**src/rtl/sat_counter.sv**
```systemverilog
// sat_counter: async-reset incrementer that sticks at all-ones.
module sat_counter #(
    parameter int Width = 16
) (
    input  logic             clock,
    input  logic             reset,
    input  logic             inc,
    output logic [Width-1:0] count
);

    logic [Width-1:0] count_q;
    logic [Width-1:0] count_d;

    always_comb begin
        count_d = count_q;
        if (inc && (count_q != '1)) begin
            count_d = count_q + Width'(1);
        end
    end

    always_ff @(posedge clock or posedge reset) begin
        if (reset) begin
            count_q <= '0;
        end else begin
            count_q <= count_d;
        end
    end

    assign count = count_q;

endmodule

```
**config.mk**
```make
export PLATFORM = asap7
export DESIGN_NAME = sat_counter
export DESIGN_NICKNAME = d
export VERILOG_FILES = /design/src/rtl/sat_counter.sv
export SDC_FILE = /design/constraint.sdc
export NUM_CORES = 1
export LEC_CHECK = 0
export BUFFER_PORTS_ARGS = -buffer_cell BUFx4_ASAP7_75t_R
export CAP_MARGIN = 20
export CORE_ASPECT_RATIO = 1.4
export CORE_MARGIN = 1
export CORE_UTILIZATION = 50
export CORNER = TC
export CTS_CLUSTER_SIZE = 24
export DETAILED_ROUTE_END_ITERATION = 6
export HOLD_SLACK_MARGIN = 2.0
export PLACE_DENSITY = 0.78
export SLEW_MARGIN = 25
export SYNTH_ARGS = -nofsm -noshare
export SYNTH_HDL_FRONTEND = slang
export SYNTH_SLANG_ARGS = --single-unit
```
**constraint.sdc**
```tcl
# times in ps, capacitances in fF
create_clock -name clock -period 330 [get_ports clock]
set_input_delay 0 -clock clock [delete_from_list [all_inputs] [get_ports clock]]
set_output_delay 0 -clock clock [all_outputs]
set_load 1 [all_outputs]
```
==> results.json, run 1 <==
{
  "slew_violations": 0,
  "start_util_pct": 51.6,
  "wl_per_cell_um": 1.25,
  "die_x_um": 6.35,
  "grt_pass1_vias": 922,
  "grt_pass1_wl_um": 376,
  "avgSynthCellArea_um2": 0.145,
  "yosysWarnings": 1,
  "rsz0062_at_grt": "false",
  "layout_common_cells": "19 x INVx1, 18 x BUFx4, 16 x DFFASRHQNx1, 16 x TIEHIx1, 9 x XNOR2x2",
  "postRouteWirelength_um": 215,
  "first_pass_iters": 3,
  "hold_class": "input port to async pin",
  "cts.path.max_buffers": 2,
  "dr.first_iter.drc_count": 7,
  "gp_congestion": 0.510,
  "diodes": 0,
  "worst_slew_margin_rel_pct": 59.0,
  "dp_hpwl_um": 175,
  "yosys.area_share.adder_pct": 0,
  "crit_required_ps": 357,
  "end_kind": "flop",
  "largest_register_ff_count": 16,
  "cp_top_family": "simple AND/OR/NAND/NOR gates",
  "crit_type": "flop to flop",
  "clk_pin_slew_ps": 26,
  "cp_num_buf_inv": 0,
  "cts-resized-gates": 0,
  "syn-cell-area_um2": 13.2,
  "ioPinCount": 19,
  "antenna_left": 0,
  "startpoint": "count[8]",
  "cp_max_fo": 5,
  "overflow": 0,
  "post-cts-setup-buffers": 0,
  "syn_to_final_growth_pct": 30.2,
  "drc_errors": 0,
  "tightest_slew_ps": 131,
  "worstSkewPairLatency_ps": 43,
  "slowest_stage": "DFFASRHQNx1",
  "max_freq_ghz": 3.86,
  "powerDensity_nw_per_um2": 15000,
  "synth_comb_area_leader": "simple AND/OR/NAND/NOR gates",
  "port_buffers": 18,
  "drive_gt1_share_pct": 36.7,
  "final_common_cell": "INVx1",
  "post_dp_cell_area_um2": 16.9,
  "start_kind": "flop",
  "crit_arrival_ps": 286,
  "h-tree-depth": 1,
  "worstReg2RegStart": "count[8]",
  "grt_max_degree": 17,
  "cts_num_sinks": 16,
  "min_period_ps": 259,
  "finalSetupViolations": 0,
  "synth-simple-area-share_pct": 25.0,
  "postSynthCellCount": 91,
  "synth_compound_area_share_pct": 6.61,
  "rows": 22,
  "cts_tree": "done",
  "final_area_um2": 17.2,
  "timing.final.crit_share_pct": 78.4,
  "cap_violations": 0,
  "timing.setup.tns_ps": 0,
  "vias": 909,
  "outcome": "finished, final reports clean",
  "max_stage_delay_ps": 77,
  "core-area_um2": 25.7,
  "routed_via_density": 5.28,
  "seq_area_frac_synth_pct": 45.8,
  "dieArea_um2": 51.3,
  "power.leakage_nw": 11.1,
  "hold_violations": 0,
  "cts_hold_buffers": 1,
  "fin_skew_ps": 3.53,
  "cts_made_buffers": 3,
  "yosysUniqueCellTypes": 19,
  "crit_chain": "OR4x1 > OR4x2 > AND3x1 > XNOR2x2",
  "cts_root_buf": "BUFx2",
  "synthXorXnorAreaFrac_pct": 14.9,
  "die_y_um": 8.09,
  "totalPowerFinal_mw": 0.259,
  "nNetsFinal": 133,
  "ir_drop_v": 0.00469,
  "ys_seq_elements": 16,
  "grt_use_total_pct": 5.55
}
-- layout make-up --
class | instances | area, um^2
Sequential cell | 16 | 6.07
Tie cell | 16 | 0.700
Timing Repair Buffer | 20 | 1.98
Inverter | 19 | 0.831
Fill cell | 144 | 8.43
Clock buffer | 3 | 0.219
Tap cell | 44 | 1.28
Multi-Input combinational cell | 54 | 6.15
-- through the flow --
stage	hold slack [ps]	utilization, %	setup slack, ps	cells
floorplan	11.3	-	79.5	106
global placement	42.9	65.7	77.8	167
detailed placement	43.5	65.7	74.4	167
CTS	3.27	66.9	71.1	171
global route	9.36	67.2	64.1	172
finish	7.33	67.2	71.1	172
-- worst min-delay path: stages --
cell and delay, ps:
BUFx2 15, BUFx4 24, INVx1 53
-- cells in the mapped netlist --
| library cell | instances | share of area, % |
|---|---|---|
| BUFx6f | 1 | 1.1 |
| AND3x1 | 4 | 2.6 |
| AOI21x1 | 1 | 0.88 |
| NOR3x1 | 1 | 1.2 |
| INVx1 | 19 | 6.3 |
| OA211x2 | 2 | 1.8 |
| NOR2x1 | 5 | 3.3 |
| OAI21x1 | 1 | 0.88 |
| OR3x1 | 5 | 3.3 |
| TIEHIx1 | 1 | 0.33 |
| OR3x2 | 2 | 1.5 |
| OA21x2 | 4 | 3.1 |
| OR4x1 | 6 | 4.6 |
| XNOR2x2 | 9 | 11 |
| XNOR2x1 | 3 | 4.0 |
| OR2x2 | 6 | 4.0 |
| DFFASRHQNx1 | 16 | 46 |
| OR5x1 | 4 | 3.5 |
| OR4x2 | 1 | 0.88 |
-- routing by layer --
layer  wire length [um]  global-route usage, %  up-vias  part of all wire (%)
M3                  110                   11.0       59                    51
M1                    -                      -      353                     -
M4                   14                   1.54       15                   6.5
M2                   79                   11.5      482                    37
M6                    0                      0        0                     0
M7                    0                      0        -                     0
M5                   10                   3.09        0                   4.7
-- power breakdown --
part	internal (mW)	leakage [nW]	switching, mW	total (mW)
clock	0.00946	0.205	0.0165	0.0259
combinational	0.0744	7.98	0.0497	0.124
sequential	0.0853	2.92	0.0234	0.109
total	0.169	11.1	0.0895	0.259
-- final timing paths --
kind                                   to  slack [ps]  cells past startpoint
worst min-delay path             count[5]           7                      3
worst max-delay path             count[4]          71                      4
max in group asynchronous        count[9]         295                      3
worst min register to register  count[15]          57                      1
worst max register to register   count[4]          71                      4
min in group clock               count[7]          21                      4
-- kinds of logic (layout without fill, tap and decap cells) --
kind of cell | Yosys count | in the layout
and+or+nand+nor | 34 | 34
buffers and inverters | 20 | 42
DFF | 16 | 16
xor gates and xnor gates | 12 | 12
AOI/OAI and AO/OA | 8 | 8
other | 1 | 16
(Power assumes the default switching activity.)
==> inputs of run 2 (changes only) <==
--- a/config.mk
+++ b/config.mk
@@ -5,6 +5,7 @@
 export SDC_FILE = /design/constraint.sdc
 export NUM_CORES = 1
 export LEC_CHECK = 0
+export ABC_AREA = 1
 export BUFFER_PORTS_ARGS = -buffer_cell BUFx4_ASAP7_75t_R
 export CAP_MARGIN = 20
 export CORE_ASPECT_RATIO = 1.4
@@ -14,7 +15,7 @@
 export CTS_CLUSTER_SIZE = 24
 export DETAILED_ROUTE_END_ITERATION = 6
 export HOLD_SLACK_MARGIN = 2.0
-export PLACE_DENSITY = 0.78
+export PLACE_DENSITY = 0.77
 export SLEW_MARGIN = 25
 export SYNTH_ARGS = -nofsm -noshare
 export SYNTH_HDL_FRONTEND = slang
==> constraint.sdc (replaced) <==
# times in ps, capacitances in fF
create_clock -name clock -period 250 [get_ports clock]
set_input_delay 0 -clock clock [delete_from_list [all_inputs] [get_ports clock]]
set_output_delay 0 -clock clock [all_outputs]
set_load 1 [all_outputs]
==> run 2 against run 1 <==
  * Count of clock-buffer cells in the layout grew 1
  * Sequential power decreased by 5%
  * Hold slack better by 1.4 ps
==> results.json, run 2 <==
{
  "setup_ws_ps": 10.2,
  "nNetsFinal": 192,
  "syn-cell-area_um2": 17.0,
  "grt_max_degree": 17,
  "routed_via_density": 5.24,
  "crit_arrival_ps": 266,
  "outcome": "finished, final reports clean",
  "crit_type": "flop to flop",
  "dieArea_um2": 61.7,
  "min_period_ps": 240,
  "cap_violations": 0,
  "ys_top_cells_by_count": "20 x INVx1, 16 x DFFASRHQNx1, 15 x NAND2x1, 14 x NOR2x1, 9 x NAND3x1",
  "clk_pin_slew_ps": 28,
  "slew_violations": 0,
  "yosys.area.top_type_share_pct": 35.6,
  "synth_comb_area_leader": "simple AND/OR/NAND/NOR gates",
  "ys_seq_elements": 16,
  "overflow": 0,
  "die_y_um": 8.91,
  "timing.hold.ws_ps": 8.76,
  "wl_per_cell_um": 1.39,
  "totalPowerFinal_mw": 0.334,
  "yosysWarnings": 1,
  "dr.first_iter.drc_count": 11,
  "start_util_pct": 51.9,
  "cts_made_buffers": 3,
  "postSynthCellCount": 123,
  "rsz0062_at_grt": "false",
  "avgSynthCellArea_um2": 0.138,
  "async_flop_share_pct": 100,
  "final_common_cell": "BUFx3",
  "yosysTopAreaCell": "DFFASRHQNx1",
  "dp_hpwl_um": 271,
  "vias": 1248,
  "r2r-end": "count[10]",
  "synth_flop_cell": "DFFASRHQNx1",
  "timing.final.crit_share_pct": 95.9,
  "antenna_left": 0,
  "hold_violations": 0,
  "layout_common_cells": "27 x BUFx3, 20 x INVx1, 18 x BUFx4",
  "yosysUniqueCellTypes": 19,
  "seq_area_frac_synth_pct": 35.6,
  "final_area_um2": 23.7,
  "h-tree-depth": 1,
  "diodes": 0,
  "fin_util_pct": 72.2,
  "hold_class": "input port to async pin",
  "synthXorXnorAreaFrac_pct": 7.53,
  "grt_pass1_vias": 1197,
  "fin_skew_ps": 3.55,
  "n_fill_cell": 180,
  "crit_required_ps": 276,
  "core-area_um2": 32.8,
  "regArea_um2": 6.07,
  "synth_most_common_cell": "INVx1",
  "finalSetupViolations": 0,
  "cts_root_buf": "BUFx2",
  "r2r_slack_ps": 10,
  "synth-simple-area-share_pct": 38.1,
  "post_dp_cell_area_um2": 22.7,
  "worstSkewPairLatency_ps": 43,
  "tightest_slew_ps": 139,
  "dr_wl_m4_um": 17,
  "end_kind": "flop",
  "powerDensity_nw_per_um2": 14100,
  "grt_use_total_pct": 6.62,
  "timing.setup.tns_ps": 0,
  "rr_worst_depth": 7,
  "cts_num_sinks": 16,
  "syn_to_final_growth_pct": 39.1,
  "finalNonFillerCells": 238,
  "synth_compound_area_share_pct": 11.0,
  "start_kind": "flop",
  "cts_tree": "done",
  "die_x_um": 6.93,
  "max_freq_ghz": 4.17,
  "yosys.area_share.adder_pct": 0,
  "dp.cells": 227,
  "worst_slew_margin_rel_pct": 56.5,
  "largest_register_ff_count": 16,
  "ioPinCount": 19,
  "rows": 25,
  "cts.path.max_buffers": 2,
  "multi_input_area_um2": 9.80,
  "first_pass_iters": 2,
  "worstReg2RegStart": "count[2]",
  "cp_max_fo": 4,
  "wl_m3_um": 200,
  "port_buffers": 18,
  "postRouteWirelength_um": 330,
  "power.leakage_nw": 19.7,
  "wl_m2_um": 98,
  "synthTopCellsByArea": "DFFASRHQNx1 36%, NAND3x1 8.5%, NAND2x1 7.7%, XOR2x2 7.5%, NOR2x1 7.2%",
  "ir_drop_v": 0.00371,
  "gp_congestion": 0.499,
  "place_ws_ps": -1.55,
  "drive_gt1_share_pct": 38.8,
  "drc_errors": 0,
  "grt_pass1_wl_um": 519
}
==> run 2: power by group <==
part / switching (mW) / internal [mW] / leakage (nW)
Clock: 0.0233 / 0.0257 / 0.443
Sequential: 0.0173 / 0.0871 / 2.65
Combinational: 0.0844 / 0.0960 / 16.6
==> run 2: area by class of cell <==
type	count	share of cell area, %
clock buffers	4	1.66
inverters	21	3.94
multi-input cells	84	41.4
flip-flops and latches	16	25.6
well taps	50	6.15
tie cells	16	2.95
repair buffers	47	18.3
==> run 2: worst max-delay path: stages (launching register included) <==
cell and delay (ps):
DFFASRHQNx1 67, NOR2x1 25, BUFx3 26, NAND3x1 26
NOR2x1 30, NAND2x1 20, OAI21x1 13, NAND2x1 15
==> run 2: metal layers <==
| layer | share of wire, % | up-vias | global-route usage [%] |
|---|---|---|---|
| M1 | - | 494 | - |
| M2 | 30 | 683 | 11.0 |
| M3 | 61 | 52 | 16.3 |
| M4 | 5.2 | 19 | 1.65 |
| M5 | 4.2 | 0 | 2.56 |
| M6 | 0 | 0 | 0 |
| M7 | 0 | - | 0 |
==> run 2: how the worst max path moves through the flow <==
stage | start | end | cells after the start | slack, ps
detailed placement | count[9] | count[14] | 7 | -2
CTS | count[2] | count[13] | 7 | 0.2
global route | count[2] | count[10] | 7 | 0.6
global placement | count[9] | count[14] | 7 | 7
floorplan | count[1] | count[7] | 7 | 0.3
finish | count[2] | count[10] | 7 | 10
==> run 2: cells by family after synthesis <==
family	count (synthesis)
compound gates	17
xor+xnor	8
buf+inv	23
flops	16
other cells	1
simple gates	58
==> run 2: what timing repair did <==
action / CTS / global route
setup endpoints to repair: 1 / 5
gates resized for setup: 0 / 1
pin swaps: 1 / 1
setup buffers: 1 / 3
hold buffers: 2 / 0
cloned: 0 / 1
endpoints found under the hold margin: 18 / 0
==> inputs of run 3 (changes only) <==
==> constraint.sdc (replaced) <==
# times in ps, capacitances in fF
create_clock -name clock -period 250 [get_ports clock]
set_input_delay 12.5 -clock clock [delete_from_list [all_inputs] [get_ports clock]]
set_output_delay 12.5 -clock clock [all_outputs]
set_load 1 [all_outputs]
==> run 3 against run 2 <==
  * Worst setup slack improved by 0.47 ps
  * Flip-flop and latch count did not move
  * Register-to-register slack barely moved
  * Combinational power barely moved
  * Largest power group unchanged
  * Largest cell class unchanged
  * Design area fell by 0.62%
  * Routed wire length rose by 0.30%
  * Hold slack got worse by 4.5 ps
  * Die area did not move
  * Cell count fell by 0.84%
==> results.json, run 3 (synthesis gave the netlist of run 2 again) <==
{
  "outcome": "finished, final reports clean",
  "n_fill_cell": 177,
  "rsz0062_at_grt": "false",
  "port_buffers": 18,
  "vias": 1252,
  "end_kind": "flop",
  "cts_made_buffers": 3,
  "slew_violations": 0,
  "h-tree-depth": 1,
  "grt_max_degree": 17,
  "crit_chain": "NOR2x1 > BUFx3 > NAND3x1 > NOR2x1 > NAND2x1 > OAI21x1 > NAND2x1",
  "crit_required_ps": 276,
  "grt_use_total_pct": 6.58,
  "largest_register_ff_count": 16,
  "antenna_left": 0,
  "max_freq_ghz": 4.18,
  "final_common_cell": "BUFx3",
  "powerDensity_nw_per_um2": 14200,
  "hold_violations": 0,
  "max_stage_delay_ps": 67,
  "diodes": 0,
  "cap_violations": 0,
  "routed_via_density": 5.31,
  "rr_worst_depth": 7,
  "clk_pin_slew_ps": 28,
  "gp_congestion": 0.499,
  "cts.path.max_buffers": 2,
  "ioPinCount": 19,
  "dp.cells": 227,
  "cts_root_buf": "BUFx2",
  "slowest_stage": "DFFASRHQNx1",
  "crit_arrival_ps": 265,
  "start_kind": "flop",
  "overflow": 0,
  "r2r-end": "count[10]",
  "rows": 25,
  "worst_slew_margin_rel_pct": 56.5,
  "finalNonFillerCells": 236,
  "tightest_slew_ps": 139,
  "timing.final.crit_share_pct": 95.7,
  "cts_tree": "done",
  "cp_num_buf_inv": 1,
  "syn_to_final_growth_pct": 38.3,
  "drc_errors": 0,
  "cp_max_fo": 4,
  "worstSkewPairLatency_ps": 43,
  "crit_type": "flop to flop",
  "fin_util_pct": 71.8,
  "grt_pass1_vias": 1178,
  "finalSetupViolations": 0,
  "start_util_pct": 51.9,
  "timing.hold.ws_ps": 4.29,
  "die_x_um": 6.93,
  "dp_hpwl_um": 271,
  "cts_num_sinks": 16,
  "fin_skew_ps": 3.56,
  "power.leakage_nw": 19.6,
  "totalPowerFinal_mw": 0.333,
  "cp_top_family": "simple AND/OR/NAND/NOR gates",
  "ir_drop_v": 0.00371,
  "grt_pass1_wl_um": 515,
  "core-area_um2": 32.8,
  "min_period_ps": 239,
  "hold_class": "input port to async pin",
  "dieArea_um2": 61.7,
  "nNetsFinal": 190,
  "drive_gt1_share_pct": 38.2,
  "first_pass_iters": 2,
  "wl_per_cell_um": 1.40,
  "die_y_um": 8.91,
  "layout_common_cells": "27 x BUFx3, 20 x INVx1, 18 x BUFx4",
  "postRouteWirelength_um": 331,
  "worstReg2RegStart": "count[2]",
  "dr.first_iter.drc_count": 12,
  "r2r_slack_ps": 11
}
==> run 3: what timing repair did <==
| item | CTS | global route |
|---|---|---|
| endpoints found under the setup margin | 1 | 5 |
| pin swaps | 1 | 1 |
| resized for setup | 0 | 1 |
| setup buffers | 1 | 3 |
| cloned | 0 | 1 |
| endpoints found under the hold margin | 0 | 0 |
| hold buffers | 0 | 0 |
==> run 3: area by class of cell <==
type | instances | area [um^2] | share of cell area (%)
Multi-Input combinational cell | 84 | 9.80 | 41.6
Sequential cell | 16 | 6.07 | 25.8
Timing Repair Buffer | 45 | 4.20 | 17.8
Tap cell | 50 | 1.46 | 6.19
Inverter | 21 | 0.933 | 3.96
Tie cell | 16 | 0.700 | 2.97
Clock buffer | 4 | 0.394 | 1.67
==> run 3: where the power goes <==
part           total, mW  internal [mW]  switching [mW]  leakage [nW]
sequential         0.104         0.0871          0.0173          2.65
clock             0.0490         0.0257          0.0233         0.443
combinational      0.180         0.0956          0.0843          16.5
==> run 3: worst max-delay path by stage <==
stage	start	end	slack [ps]	cells after the start
global placement	count[9]	count[14]	7	7
CTS	count[2]	count[13]	0.2	7
detailed placement	count[9]	count[14]	-2	7
global route	count[2]	count[10]	0.6	7
floorplan	count[1]	count[7]	0.3	7
finish	count[2]	count[10]	11	7
==> run 3: per-stage QoR <==
step | setup slack, ps | setup TNS [ps] | cell area [um^2]
finish | 10.7 | 0 | 23.5
global route | 0.624 | 0 | 23.5
CTS | 0.198 | 0 | 23.1
detailed placement | -1.55 | -1.55 | 22.7
global placement | 6.72 | 0 | 22.7
floorplan | 0.294 | 0 | 17.7
==> run 3: per-layer routing <==
layer  routed length (um)  global-route usage (%)  up-vias  share of wire (%)
M1                      -                       -      490                  -
M2                     98                    11.0      685                 30
M3                    199                    16.3       58                 60
M4                     20                    1.65       19                6.0
M5                     13                    2.42        0                3.9
M6                      0                       0        0                  0
M7                      0                       0        -                  0
